File: src/rtl/mem_arbiter.sv
// mem_arbiter: two-slot IF/LS byte-serial memory arbiter; define LS_PRIORITY_EN for fixed LS priority instead of round-robin
module mem_arbiter (
  input  logic        clk,
  input  logic        rst,
  input  logic        clear,
  input  logic        IFreqEn,
  input  logic [31:0] IFaddr,
  output logic        IFfree,
  output logic        instOutEn,
  output logic [31:0] inst,
  input  logic        LSreqEn,
  input  logic        LSRW,
  input  logic [31:0] LSaddr,
  input  logic [1:0]  LSlen,
  input  logic [31:0] Sdata,
  output logic        LSfree,
  output logic        LOutEn,
  output logic [31:0] Ldata,
  output logic        SOutEn,
  input  logic [7:0]  mem_din,
  output logic [7:0]  mem_dout,
  output logic [31:0] mem_a,
  output logic        mem_wr
);
  typedef enum logic [1:0] {IDLE, BUSY_IF, BUSY_LR, BUSY_LW} state_t;
  state_t      state;
  logic        if_valid, ls_valid, ls_rw, last_ls, if_ok, pick_ls;
  logic [31:0] if_addr, ls_addr, ls_data, addr, acc, acc_nx;
  logic [1:0]  ls_len, idx;
  logic [2:0]  cnt, n;
  logic [7:0]  wbyte;

  assign IFfree = !if_valid;
  assign LSfree = !ls_valid;

  // transfer length/address of the active requester, grant choice and next assembled word
  always_comb begin
    n = state == BUSY_IF ? 3'd4 : ls_len == 2'd0 ? 3'd1 : ls_len == 2'd1 ? 3'd2 : 3'd4;
    addr = state == BUSY_IF ? if_addr : ls_addr;
    if_ok = if_valid && !clear;
`ifdef LS_PRIORITY_EN
    pick_ls = ls_valid;
`else
    pick_ls = ls_valid && (!if_ok || !last_ls);
`endif
    wbyte = 8'(ls_data >> {cnt[1:0], 3'b000});
    idx = 2'(cnt - 3'd2);
    acc_nx = acc;
    acc_nx[{idx, 3'b000} +: 8] = mem_din;
  end

  // slot capture, arbitration and byte sequencing; cnt equals cycles elapsed since grant
  always_ff @(posedge clk) begin
    if (rst) begin
      state     <= IDLE;
      if_valid  <= 1'b0;
      ls_valid  <= 1'b0;
      last_ls   <= 1'b0;
      cnt       <= 3'd0;
      acc       <= 32'd0;
      inst      <= 32'd0;
      Ldata     <= 32'd0;
      instOutEn <= 1'b0;
      LOutEn    <= 1'b0;
      SOutEn    <= 1'b0;
      mem_wr    <= 1'b0;
      mem_a     <= 32'd0;
      mem_dout  <= 8'd0;
    end else begin
      instOutEn <= 1'b0;
      LOutEn    <= 1'b0;
      SOutEn    <= 1'b0;
      mem_wr    <= 1'b0;
      mem_a     <= 32'd0;
      mem_dout  <= 8'd0;
      if (IFreqEn && !if_valid && !clear) begin
        if_valid <= 1'b1;
        if_addr  <= IFaddr;
      end
      if (LSreqEn && !ls_valid) begin
        ls_valid <= 1'b1;
        ls_rw    <= LSRW;
        ls_addr  <= LSaddr;
        ls_len   <= LSlen;
        ls_data  <= Sdata;
      end
      if (clear) if_valid <= 1'b0;
      if (state == IDLE) begin
        if (ls_valid || if_ok) begin
          state    <= pick_ls ? (ls_rw ? BUSY_LW : BUSY_LR) : BUSY_IF;
          last_ls  <= pick_ls;
          cnt      <= 3'd1;
          acc      <= 32'd0;
          mem_a    <= pick_ls ? ls_addr : if_addr;
          mem_wr   <= pick_ls && ls_rw;
          mem_dout <= pick_ls && ls_rw ? ls_data[7:0] : 8'd0;
        end
      end else if (state == BUSY_IF && clear) begin
        state <= IDLE;
      end else if (state == BUSY_LW && cnt == n) begin
        SOutEn   <= 1'b1;
        ls_valid <= 1'b0;
        state    <= IDLE;
      end else if (state != BUSY_LW && cnt == n + 3'd1) begin
        state <= IDLE;
        if (state == BUSY_IF) begin
          instOutEn <= 1'b1;
          inst      <= acc_nx;
          if_valid  <= 1'b0;
        end else begin
          LOutEn   <= 1'b1;
          Ldata    <= acc_nx;
          ls_valid <= 1'b0;
        end
      end else begin
        cnt <= cnt + 3'd1;
        if (cnt >= 3'd2) acc <= acc_nx;
        if (cnt < n) begin
          mem_a    <= addr + 32'(cnt);
          mem_wr   <= state == BUSY_LW;
          mem_dout <= state == BUSY_LW ? wbyte : 8'd0;
        end
      end
    end
  end
endmodule

File: config.mk
export PLATFORM = asap7
export DESIGN_NAME = mem_arbiter
export DESIGN_NICKNAME = d
export VERILOG_FILES = /design/src/rtl/mem_arbiter.sv
export SDC_FILE = /design/constraint.sdc
export NUM_CORES = 1
export LEC_CHECK = 0
export BUFFER_PORTS_ARGS = -buffer_cell BUFx2_ASAP7_75t_R
export CAP_MARGIN = 20
export CORE_MARGIN = 1.5
export CORE_UTILIZATION = 60
export CORNER = TC
export DETAILED_ROUTE_END_ITERATION = 12
export PLACE_DENSITY = 0.88
export SYNTH_ARGS = -nofsm -noshare
export SYNTH_HDL_FRONTEND = slang
export SYNTH_SLANG_ARGS = --single-unit
File: constraint.sdc
# times in ps, capacitances in fF
create_clock -name clk -period 1310 [get_ports clk]
set_clock_uncertainty 5 [all_clocks]
set_input_delay 65.5 -clock clk [delete_from_list [all_inputs] [get_ports clk]]
set_output_delay 65.5 -clock clk [all_outputs]
set_load 5 [all_outputs]
==> impl_metrics.py, run 1 <==
metrics = {
    "setup_path": {
        "cp.required_ps": 1388,
        "cp.depth": 8,
        "path_max_fanout": 38,
        "start_kind": "register",
        "crit_buf_inv": 1,
        "ff2ff_path_depth": 8,
        "slowest_delay_ps": 129,
        "endpoint_kind": "register",
        "path_cells": "INVx2 -> AND2x2 -> OA211x2 -> OA21x2 -> OR3x1 -> NOR3x1 -> AO21x1 -> AO32x1",
        "slowest_stage": "DFFHQNx1",
        "critPathKind": "reg -> reg",
        "cpLargestDelayFamily": "simple AND/OR/NAND/NOR gates",
        "cp.arrival_ps": 765,
    },
    "floorplanning": {
        "placeableCoreArea_um2": 275.7,
        "die_width_um": 19.78,
        "initial_core_util_pct": 61.26,
        "die_h_um": 19.78,
        "row_count": 61,
        "ios": 222,
        "dieArea_um2": 391.2,
    },
    "placement": {
        "dp_hpwl_mm": 2.628,
        "routabilityCongestion": 0.5732,
        "place_ws_ps": 629.5,
        "io_buffers": 221,
        "place_inst": 1613,
    },
    "logic_synthesis": {
        "yosys_register_bits": 247,
        "synth.most_common_cell": "DFFHQNx1",
        "netlist_area_um2": 168.9,
        "yosysTopAreaCell": "DFFHQNx1",
        "synth.distinct_cells": 30,
        "synth.area.top_cells": "DFFHQNx1 43%, AO21x1 11%, NOR2x1 6.3%",
        "async_reset_ff_share_pct": 0,
        "synth_top_area_share_pct": 42.64,
        "synthFlopType": "DFFHQNx1",
        "synth_cells": 1356,
        "yosysWarningCount": 1,
        "synthTopCellsByCount": "247 x DFFHQNx1, 207 x AO21x1, 177 x INVx1",
        "syn_avg_cell_area_um2": 0.1246,
        "syn_nets": 1469,
        "seq_area_frac_synth_pct": 42.64,
    },
    "detailed_routing": {
        "wirelength_mm": 4.065,
        "via_per_inst": 7.391,
        "routedWlPerCell_um": 2.171,
        "vias": 13840,
        "drt_iter0_markers": 398,
        "drtPass1Iterations": 4,
        "ant_nets": 0,
        "drcViolationCount": 0,
    },
    "power_and_ir_drop": {
        "p_sw_uw": 171.5,
        "p_clk_share_pct": 29.7,
        "p_sw_share_pct": 28.55,
        "power.internal_uw": 429.1,
        "seqPwrFrac_pct": 46.8,
        "p_leak_nw": 185.2,
        "p_per_area_mw_per_mm2": 2930,
        "p_comb_share_pct": 23.5,
        "vdd_ir_drop_max_mv": 1.345,
    },
    "clock_tree": {
        "clk_pin_slew_ps": 16,
        "worstSkewPairLatency_ps": 101,
        "cts_tree": "done",
        "clkSinkCount": 247,
        "clockRootBuffer": "BUFx4",
        "cts.htree.levels": 1,
        "ctsResizeCount": 0,
        "postCtsSetupBuffers": 0,
        "cts.hold.buffers_added": 209,
        "clockBufferDepth": 3,
        "cts_made_buffers": 28,
    },
    "layout": {
        "fin_util_pct": 74.35,
        "fillers": 1269,
        "stdcell_count": 1872,
        "num_antenna_cells": 0,
        "drive_above_1_share_pct": 39.20,
        "areaGrowthSynthToFinish_pct": 21.36,
        "nNetsFinal": 1843,
    },
    "worst_hold_path": {
        "hold_path_depth": 3,
        "hold_path.class": "in -> reg",
    },
    "sta": {
        "finalHoldViolCount": 0,
        "fin_crit_sh_pct": 52.42,
        "worst-slew-pin-transition_ps": 264.7,
        "slew_headroom_pct": 17.28,
        "tns_ps": 0,
        "fin_ws_ps": 623.3,
        "final_max_slew_viol_count": 0,
        "setup_violations": 0,
        "rsz0062_at_grt": "no",
        "clock.fmax_ghz": 1.456,
        "post-route-min-period_ps": 686.7,
    },
    "run_status": {
        "status": "finished, final reports clean",
    },
    "global_routing": {
        "overflow": 0,
        "grt_start_max_net_pins": 103,
        "grt_pass1_wl_mm": 6.357,
        "grt_usage_pct": 12.18,
        "first_global_vias": 12770,
    },
    "job": {
        "max_cap_violations": 0,
    },
}
==> registers in the layout, summed over array words and instances, names as in the netlist <==
name / flops
Ldata: 32
cnt: 3
if_addr: 32
ls_rw: 1
mem_a: 32
SOutEn: 1
mem_dout: 8
state: 2
acc: 32
mem_wr: 1
ls_addr: 32
LOutEn: 1
ls_data: 32
last_ls: 1
inst: 32
if_valid: 1
ls_len: 2
ls_valid: 1
instOutEn: 1
==> final timing paths <==
kind | slack, ps | to | from
max | 623 | acc[31]$_SDFFE_PP0P_ | state[0]$_SDFFE_PP0P_
min reg2reg | 59 | acc[20]$_SDFFE_PP0P_ | acc[20]$_SDFFE_PP0P_
max reg2reg | 623 | acc[31]$_SDFFE_PP0P_ | state[0]$_SDFFE_PP0P_
min | 6 | mem_wr$_SDFF_PP0_ | rst
==> kinds of logic (layout without fill, tap and decap cells) <==
group                      Yosys count  count (layout)  share of synthesized area, %
AOI/OAI and AO/OA                  423             423                         25.65
xor gates and xnor gates            24              24                         2.279
adders and majority gates            1               1                        0.1208
buffers and inverters              275             669                         8.822
and+or+nand+nor                    386             386                         20.49
DFF                                247             247                         42.64
==> routing by layer <==
layer | up-vias | track usage [%] | wire [µm]
M3 | 1101 | 24.99 | 1960
M6 | 0 | 0 | 0
M2 | 7197 | 28.00 | 1394
M5 | 0 | 3.458 | 187
M7 | - | 0 | 0
M4 | 186 | 2.934 | 522
M1 | 5352 | - | -
==> tightest hold or removal path, cell delays in order <==
cell and delay, ps:
BUFx2 13, BUFx2 30, AOI21x1 14
==> layout make-up <==
cell class / count / area, µm² / area share [%]
multi-input combinational: 834 / 81.98 / 39.99
sequential: 247 / 72.04 / 35.14
timing repair buffer: 440 / 32.28 / 15.75
inverter: 179 / 7.873 / 3.841
clock buffer: 49 / 7.188 / 3.506
tap: 122 / 3.558 / 1.735
clock inverter: 1 / 0.07290 / 0.03556
==> layout by cell type, fill, tap and decap left out, drive strengths merged <==
master / count
OA21: 28
XOR2: 9
BUF: 489
INV: 180
AOI211: 1
FA: 1
OR2: 23
AND3: 62
AND4: 5
AOI21: 8
DFFHQN: 247
OAI21: 19
OR4: 14
AO221: 4
OR3: 18
NAND3: 2
NOR3: 3
OR5: 7
XNOR2: 15
OA211: 90
AO32: 63
AND2: 25
AO21: 207
NAND2: 105
AO31: 1
NOR2: 122
OA31: 1
OAI22: 1
==> metrics by stage <==
step | cell area, µm² | hold WS [ps] | power (mW)
after floorplan | 168.9 | 57.35 | 0.3935
after global placement | 182.5 | 58.15 | 0.4136
after detailed placement | 182.5 | 58.83 | 0.4154
after CTS | 205.0 | 4.565 | 0.5983
after global routing | 205.0 | 3.707 | 0.6151
final | 205.0 | 6.189 | 0.6007
==> power groups by stage <==
| stage | logic, mW | registers, mW | clock network (mW) |
|---|---|---|---|
| detailed placement | 0.128 | 0.287 | 0 |
| finish | 0.141 | 0.281 | 0.179 |
| floorplan | 0.110 | 0.283 | 0 |
| global placement | 0.126 | 0.287 | 0 |
| global route | 0.147 | 0.282 | 0.186 |
| CTS | 0.139 | 0.281 | 0.179 |
(Power assumes the default switching activity.)
==> run 2: changes to the inputs <==
--- a/config.mk
+++ b/config.mk
@@ -5,13 +5,14 @@
 export SDC_FILE = /design/constraint.sdc
 export NUM_CORES = 1
 export LEC_CHECK = 0
+export ABC_AREA = 1
 export BUFFER_PORTS_ARGS = -buffer_cell BUFx2_ASAP7_75t_R
 export CAP_MARGIN = 20
 export CORE_MARGIN = 1.5
-export CORE_UTILIZATION = 60
+export CORE_UTILIZATION = 58
 export CORNER = TC
 export DETAILED_ROUTE_END_ITERATION = 12
-export PLACE_DENSITY = 0.88
+export PLACE_DENSITY = 0.85
 export SYNTH_ARGS = -nofsm -noshare
 export SYNTH_HDL_FRONTEND = slang
 export SYNTH_SLANG_ARGS = --single-unit
==> constraint.sdc (replaced) <==
# times in ps, capacitances in fF
create_clock -name clk -period 690 [get_ports clk]
set_clock_uncertainty 5 [all_clocks]
set_input_delay 34.5 -clock clk [delete_from_list [all_inputs] [get_ports clk]]
set_output_delay 34.5 -clock clk [all_outputs]
set_load 5 [all_outputs]
==> impl_metrics.py, run 2 <==
metrics = {
    "logic_synthesis": {
        "synth_top_area_share_pct": 38.54,
        "yosysWarningCount": 1,
        "netlist_area_um2": 186.9,
        "synth.distinct_cells": 37,
        "syn_nets": 1624,
        "async_reset_ff_share_pct": 0,
        "synthFlopType": "DFFHQNx1",
        "syn_avg_cell_area_um2": 0.1237,
        "synth_cells": 1511,
        "synthTopCellsByCount": "255 x AO21x1, 247 x DFFHQNx1, 190 x INVx1",
        "yosys_register_bits": 247,
        "yosysTopAreaCell": "DFFHQNx1",
        "synth.area.top_cells": "DFFHQNx1 39%, AO21x1 12%, AOI21x1 9.4%",
        "seq_area_frac_synth_pct": 38.54,
        "synth.most_common_cell": "AO21x1",
    },
    "sta": {
        "rsz0062_at_grt": "no",
        "slew_headroom_pct": 8.268,
        "finalHoldViolCount": 0,
        "worst-slew-pin-transition_ps": 293.5,
        "post-route-min-period_ps": 581.0,
        "fin_ws_ps": 109.0,
        "setup_violations": 0,
        "final_max_slew_viol_count": 0,
        "tns_ps": 0,
        "fin_crit_sh_pct": 84.21,
        "clock.fmax_ghz": 1.721,
    },
    "layout": {
        "fillers": 1395,
        "nNetsFinal": 2193,
        "final_common_cell": "BUFx2",
        "num_antenna_cells": 0,
        "drive_above_1_share_pct": 40.28,
        "areaGrowthSynthToFinish_pct": 27.14,
        "layout_common_cells": "635 x BUFx2, 255 x AO21x1, 247 x DFFHQNx1",
        "finalInstanceArea_um2": 237.6,
    },
    "global_routing": {
        "overflow": 0,
        "grt_usage_pct": 12.53,
        "first_global_vias": 14690,
        "grt_start_max_net_pins": 74,
        "grt_pass1_wl_mm": 7.310,
    },
    "floorplanning": {
        "die_width_um": 20.95,
        "initial_core_util_pct": 58.49,
        "dieArea_um2": 438.9,
        "die_h_um": 20.95,
        "ios": 222,
        "placeableCoreArea_um2": 319.5,
        "row_count": 66,
    },
    "placement": {
        "routabilityCongestion": 0.5573,
        "dp_hpwl_mm": 2.857,
        "dpl_cell_area_um2": 199.7,
        "io_buffers": 221,
        "place_ws_ps": 128.2,
    },
    "detailed_routing": {
        "drt_iter0_markers": 251,
        "drcViolationCount": 0,
        "via_per_inst": 6.967,
        "drtPass1Iterations": 4,
        "vias": 15570,
        "routedWlPerCell_um": 2.142,
        "ant_nets": 0,
        "wirelength_mm": 4.787,
    },
    "power_and_ir_drop": {
        "p_clk_share_pct": 26.9,
        "vdd_ir_drop_max_mv": 2.039,
        "p_leak_nw": 204.6,
        "power.internal_uw": 911.2,
        "p_comb_share_pct": 33.4,
        "p_sw_share_pct": 33.53,
        "seqPwrFrac_pct": 39.7,
        "p_per_area_mw_per_mm2": 5771,
        "p_sw_uw": 459.7,
    },
    "setup_path": {
        "r2r-start": "state[0]$_SDFFE_PP0P_",
        "endpoint_kind": "register",
        "critPathKind": "reg -> reg",
        "cp.arrival_ps": 666,
        "start_kind": "register",
        "startpoint": "state[0]$_SDFFE_PP0P_",
        "path_max_fanout": 33,
        "cp.required_ps": 775,
    },
    "clock_tree": {
        "cts_tree": "done",
        "clkSinkCount": 247,
        "clockRootBuffer": "BUFx4",
        "clk_pin_slew_ps": 18,
        "cts_made_buffers": 30,
        "postCtsSetupBuffers": 0,
        "ctsResizeCount": 0,
        "worstSkewPairLatency_ps": 103,
        "cts.htree.levels": 1,
        "clockBufferDepth": 3,
    },
    "worst_hold_path": {
        "hold_path.class": "in -> reg",
        "hold_path.startpoint": "Sdata[31]",
    },
    "job": {
        "max_cap_violations": 0,
    },
    "run_status": {
        "status": "finished, final reports clean",
    },
}
[run 2: cell types whose count changed after synthesis, sizes merged, moves of 18 or more]
cell	delta
AOI21	+142
OA211	-89
AO32	-63
OA21	+58
AO21	+48
NAND3	+43
NAND2	+37
AND3	-29
OAI21	+27
OR2	-20
INV	+18
[run 2: per-layer routing]
metal	routed length [µm]	GRT usage [%]	vias to the layer above
M7	0	0	-
M6	0	0	0
M5	187	3.085	0
M4	488	2.728	181
M3	2431	26.71	1056
M2	1680	28.09	8265
M1	-	-	6070
[run 2: cell families after synthesis]
kind of cell	count (synthesis)	share of synthesized area (%)
AO/OA/AOI/OAI	555	30.25
XOR/XNOR	6	0.5227
adder cells (fa/ha/maj)	1	0.1092
buffers and inverters	299	9.253
flip-flops	247	38.54
AND/OR/NAND/NOR	403	21.32
[run 2: cell type report]
| type | count | area, µm² | area share [%] |
|---|---|---|---|
| flip-flops and latches | 247 | 72.03 | 30.32 |
| inverters | 197 | 8.879 | 3.737 |
| repair buffers | 639 | 47.02 | 19.79 |
| clock inverters | 1 | 0.3208 | 0.1350 |
| multi-input cells | 965 | 97.55 | 41.06 |
| clock buffers | 54 | 7.932 | 3.338 |
| well taps | 132 | 3.849 | 1.620 |
[run 2: through the flow]
step	util (%)	hold WS (ps)	power (mW)	std cells
finish	74.37	3.559	1.371	2235
floorplan	-	37.70	0.8949	1511
global route	74.37	-0.7749	1.405	2235
global placement	62.52	47.83	0.9366	1774
detailed placement	62.52	48.06	0.9413	1774
CTS	73.48	-2.680	1.352	2196
[run 2: worst paths after layout]
check                      endpoint  slack, ps  cells after the start
max           inst[29]$_SDFFE_PP0P_        109                     13
min           ls_data[31]$_DFFE_PP_          4                      5
max reg2reg   inst[29]$_SDFFE_PP0P_        109                     13
min reg2reg  Ldata[19]$_SDFFE_PP0P_         48                      1
[run 2: repair_timing]
action | CTS | global route
endpoints found under the setup margin | 0 | 0
hold endpoints to repair | 142 | 39
hold buffers | 367 | 39
[run 2: power groups by stage]
stage	sequential (mW)	clock, mW	combinational (mW)
6_report	0.544	0.369	0.458
5_1_grt	0.546	0.383	0.476
4_1_cts	0.542	0.367	0.443
3_5_place_dp	0.555	0	0.386
3_3_place_gp	0.555	0	0.381
2_1_floorplan	0.543	0	0.352
[run 2: critical path, stage by stage (launching register included)]
cell and delay [ps]:
DFFHQNx1 131, INVx5 65, NAND2x2 33, NAND2x2 20, NOR2x1 22, XOR2x1 28
INVx1 15, NAND2x1 23, INVx1 18, NAND2x1 17, NOR2x1 13, BUFx3 39
INVx2 95, AOI21x1 23
==> run 3: changes to the inputs <==
--- a/config.mk
+++ b/config.mk
@@ -9,10 +9,10 @@
 export BUFFER_PORTS_ARGS = -buffer_cell BUFx2_ASAP7_75t_R
 export CAP_MARGIN = 20
 export CORE_MARGIN = 1.5
-export CORE_UTILIZATION = 58
+export CORE_UTILIZATION = 52
 export CORNER = TC
 export DETAILED_ROUTE_END_ITERATION = 12
-export PLACE_DENSITY = 0.85
+export PLACE_DENSITY = 0.81
 export SYNTH_ARGS = -nofsm -noshare
 export SYNTH_HDL_FRONTEND = slang
 export SYNTH_SLANG_ARGS = --single-unit
==> constraint.sdc (replaced) <==
# times in ps, capacitances in fF
create_clock -name clk -period 470 [get_ports clk]
set_clock_uncertainty 5 [all_clocks]
set_input_delay 23.5 -clock clk [delete_from_list [all_inputs] [get_ports clk]]
set_output_delay 23.5 -clock clk [all_outputs]
set_load 5 [all_outputs]
==> impl_metrics.py, run 3 (synthesis gave the netlist of run 2 again) <==
metrics = {
    "setup_path": {
        "slowest_stage": "DFFHQNx1",
        "endpoint_kind": "register",
        "critPathKind": "reg -> reg",
        "crit_buf_inv": 3,
        "start_kind": "register",
        "cpLargestDelayFamily": "compound AO/OA/AOI/OAI gates",
        "cp.arrival_ps": 527,
        "cpMostUsedCell": "NAND2x1",
        "path_max_fanout": 68,
        "cp.required_ps": 555,
        "slowest_delay_ps": 93,
        "path_cells": "INVx6 -> OA21x2 -> NAND2x1 -> INVx1 -> AOI211x1 -> NAND2x1 -> NAND2x1 -> OAI21x1 -> BUFx10 -> AO21x1 -> AOI21x1",
    },
    "clock_tree": {
        "cts_tree": "done",
        "worstSkewPairLatency_ps": 107,
        "clk_pin_slew_ps": 17,
        "cts_made_buffers": 29,
        "clkSinkCount": 247,
        "clockRootBuffer": "BUFx4",
        "clockBufferDepth": 3,
        "cts.htree.levels": 1,
        "postCtsSetupBuffers": 0,
    },
    "floorplanning": {
        "ios": 222,
        "placeableCoreArea_um2": 352.1,
        "row_count": 69,
        "initial_core_util_pct": 53.07,
        "die_h_um": 21.96,
        "dieArea_um2": 482.1,
        "die_width_um": 21.96,
    },
    "placement": {
        "io_buffers": 221,
        "routabilityCongestion": 0.5682,
        "dp_hpwl_mm": 3.090,
    },
    "global_routing": {
        "top_usage_layer": "M2",
        "first_global_vias": 14680,
        "use_m3_pct": 24.78,
        "grt_use_m2_pct": 25.88,
        "grt_usage_pct": 11.66,
        "use_m4_pct": 2.513,
        "grt_pass1_wl_mm": 7.459,
        "grt_start_max_net_pins": 84,
        "overflow": 0,
    },
    "sta": {
        "rsz0062_at_grt": "no",
        "slew_headroom_pct": 31.49,
        "finalHoldViolCount": 0,
        "worst-slew-pin-transition_ps": 219.2,
        "clock.fmax_ghz": 2.263,
        "setup_violations": 0,
        "final_max_slew_viol_count": 0,
        "fin_crit_sh_pct": 94.02,
        "post-route-min-period_ps": 441.9,
        "tns_ps": 0,
    },
    "power_and_ir_drop": {
        "p_leak_nw": 214.4,
        "power.internal_mw": 1.332,
        "p_clk_share_pct": 25.8,
        "power_mw": 2.017,
        "seqPwrFrac_pct": 39.3,
        "p_comb_share_pct": 35.0,
        "vdd_ir_drop_max_mv": 2.960,
        "p_sw_uw": 685.1,
        "p_sw_share_pct": 33.96,
        "p_per_area_mw_per_mm2": 8182,
    },
    "layout": {
        "layout_common_cells": "746 x BUFx2, 255 x AO21x1, 247 x DFFHQNx1",
        "final_common_cell": "BUFx2",
        "nNetsFinal": 2317,
        "num_antenna_cells": 0,
        "drive_above_1_share_pct": 43.53,
        "areaGrowthSynthToFinish_pct": 31.94,
    },
    "detailed_routing": {
        "via_per_inst": 6.940,
        "drtPass1Iterations": 4,
        "ant_nets": 0,
        "drt_iter0_markers": 330,
        "wirelength_mm": 5.153,
        "vias": 16390,
        "drcViolationCount": 0,
        "routedWlPerCell_um": 2.182,
    },
    "run_status": {
        "status": "finished, final reports clean",
    },
    "worst_hold_path": {
        "hold_path.class": "in -> reg",
    },
    "job": {
        "max_cap_violations": 0,
    },
}
-- run 3: cell type report --
cell class / count / area [µm²]
clock buffers: 49 / 7.290
clock inverters: 2 / 0.1895
fillers: 1608 / 105.5
inverters: 197 / 8.879
multi-input cells: 965 / 97.55
flip-flops and latches: 247 / 72.03
well taps: 138 / 4.024
repair buffers: 764 / 56.60
-- run 3: stage by stage --
stage / hold WS [ps] / utilization, % / area (µm²) / worst slack [ps] / std cells
6_report: 5.226 / 70.02 / 246.6 / 28.11 / 2362
5_1_grt: -1.011 / 70.02 / 246.6 / 28.02 / 2362
4_1_cts: -18.16 / 67.02 / 236.0 / 53.05 / 2217
3_5_place_dp: 43.67 / 57.24 / 201.5 / 60.70 / 1796
3_3_place_gp: 43.44 / 57.24 / 201.5 / 67.85 / 1796
2_1_floorplan: 26.70 / - / 186.9 / 114.1 / 1511
-- run 3: final timing paths --
kind,startpoint,endpoint,slack (ps),cells after the start
min reg2reg,Ldata[7]$_SDFFE_PP0P_,Ldata[7]$_SDFFE_PP0P_,48,1
max reg2reg,state[1]$_SDFFE_PP0P_,acc[17]$_SDFFE_PP0P_,28,11
min,LSaddr[8],ls_addr[8]$_DFFE_PP_,5,6
max,state[1]$_SDFFE_PP0P_,acc[17]$_SDFFE_PP0P_,28,11
-- run 3: worst min-delay path, stage by stage --
cell and delay (ps):
BUFx2 15, BUFx2 17, BUFx2 17, BUFx2 18
OA21x2 22, BUFx2 17
-- run 3: timing repair --
| action | 4_1_cts | 5_1_grt |
|---|---|---|
| hold buffers | 370 | 145 |
| hold endpoints to repair | 156 | 80 |
| setup endpoints to repair | 0 | 0 |
| gates resized for setup | 0 | 0 |
-- run 3: power by group through the flow --
stage	sequential [mW]	clock, mW	combinational (mW)
5_1_grt	0.794	0.543	0.732
3_5_place_dp	0.809	0	0.582
4_1_cts	0.789	0.518	0.667
2_1_floorplan	0.798	0	0.516
6_report	0.792	0.520	0.706
3_3_place_gp	0.808	0	0.576
-- run 3: layer usage --
metal	up-vias	wire, µm	part of all wire (%)
M1	6316	-	-
M2	8682	1776	34
M3	1186	2612	51
M4	205	546	11
M5	2	212	4.1
M6	2	0	0
M7	-	3	0.058
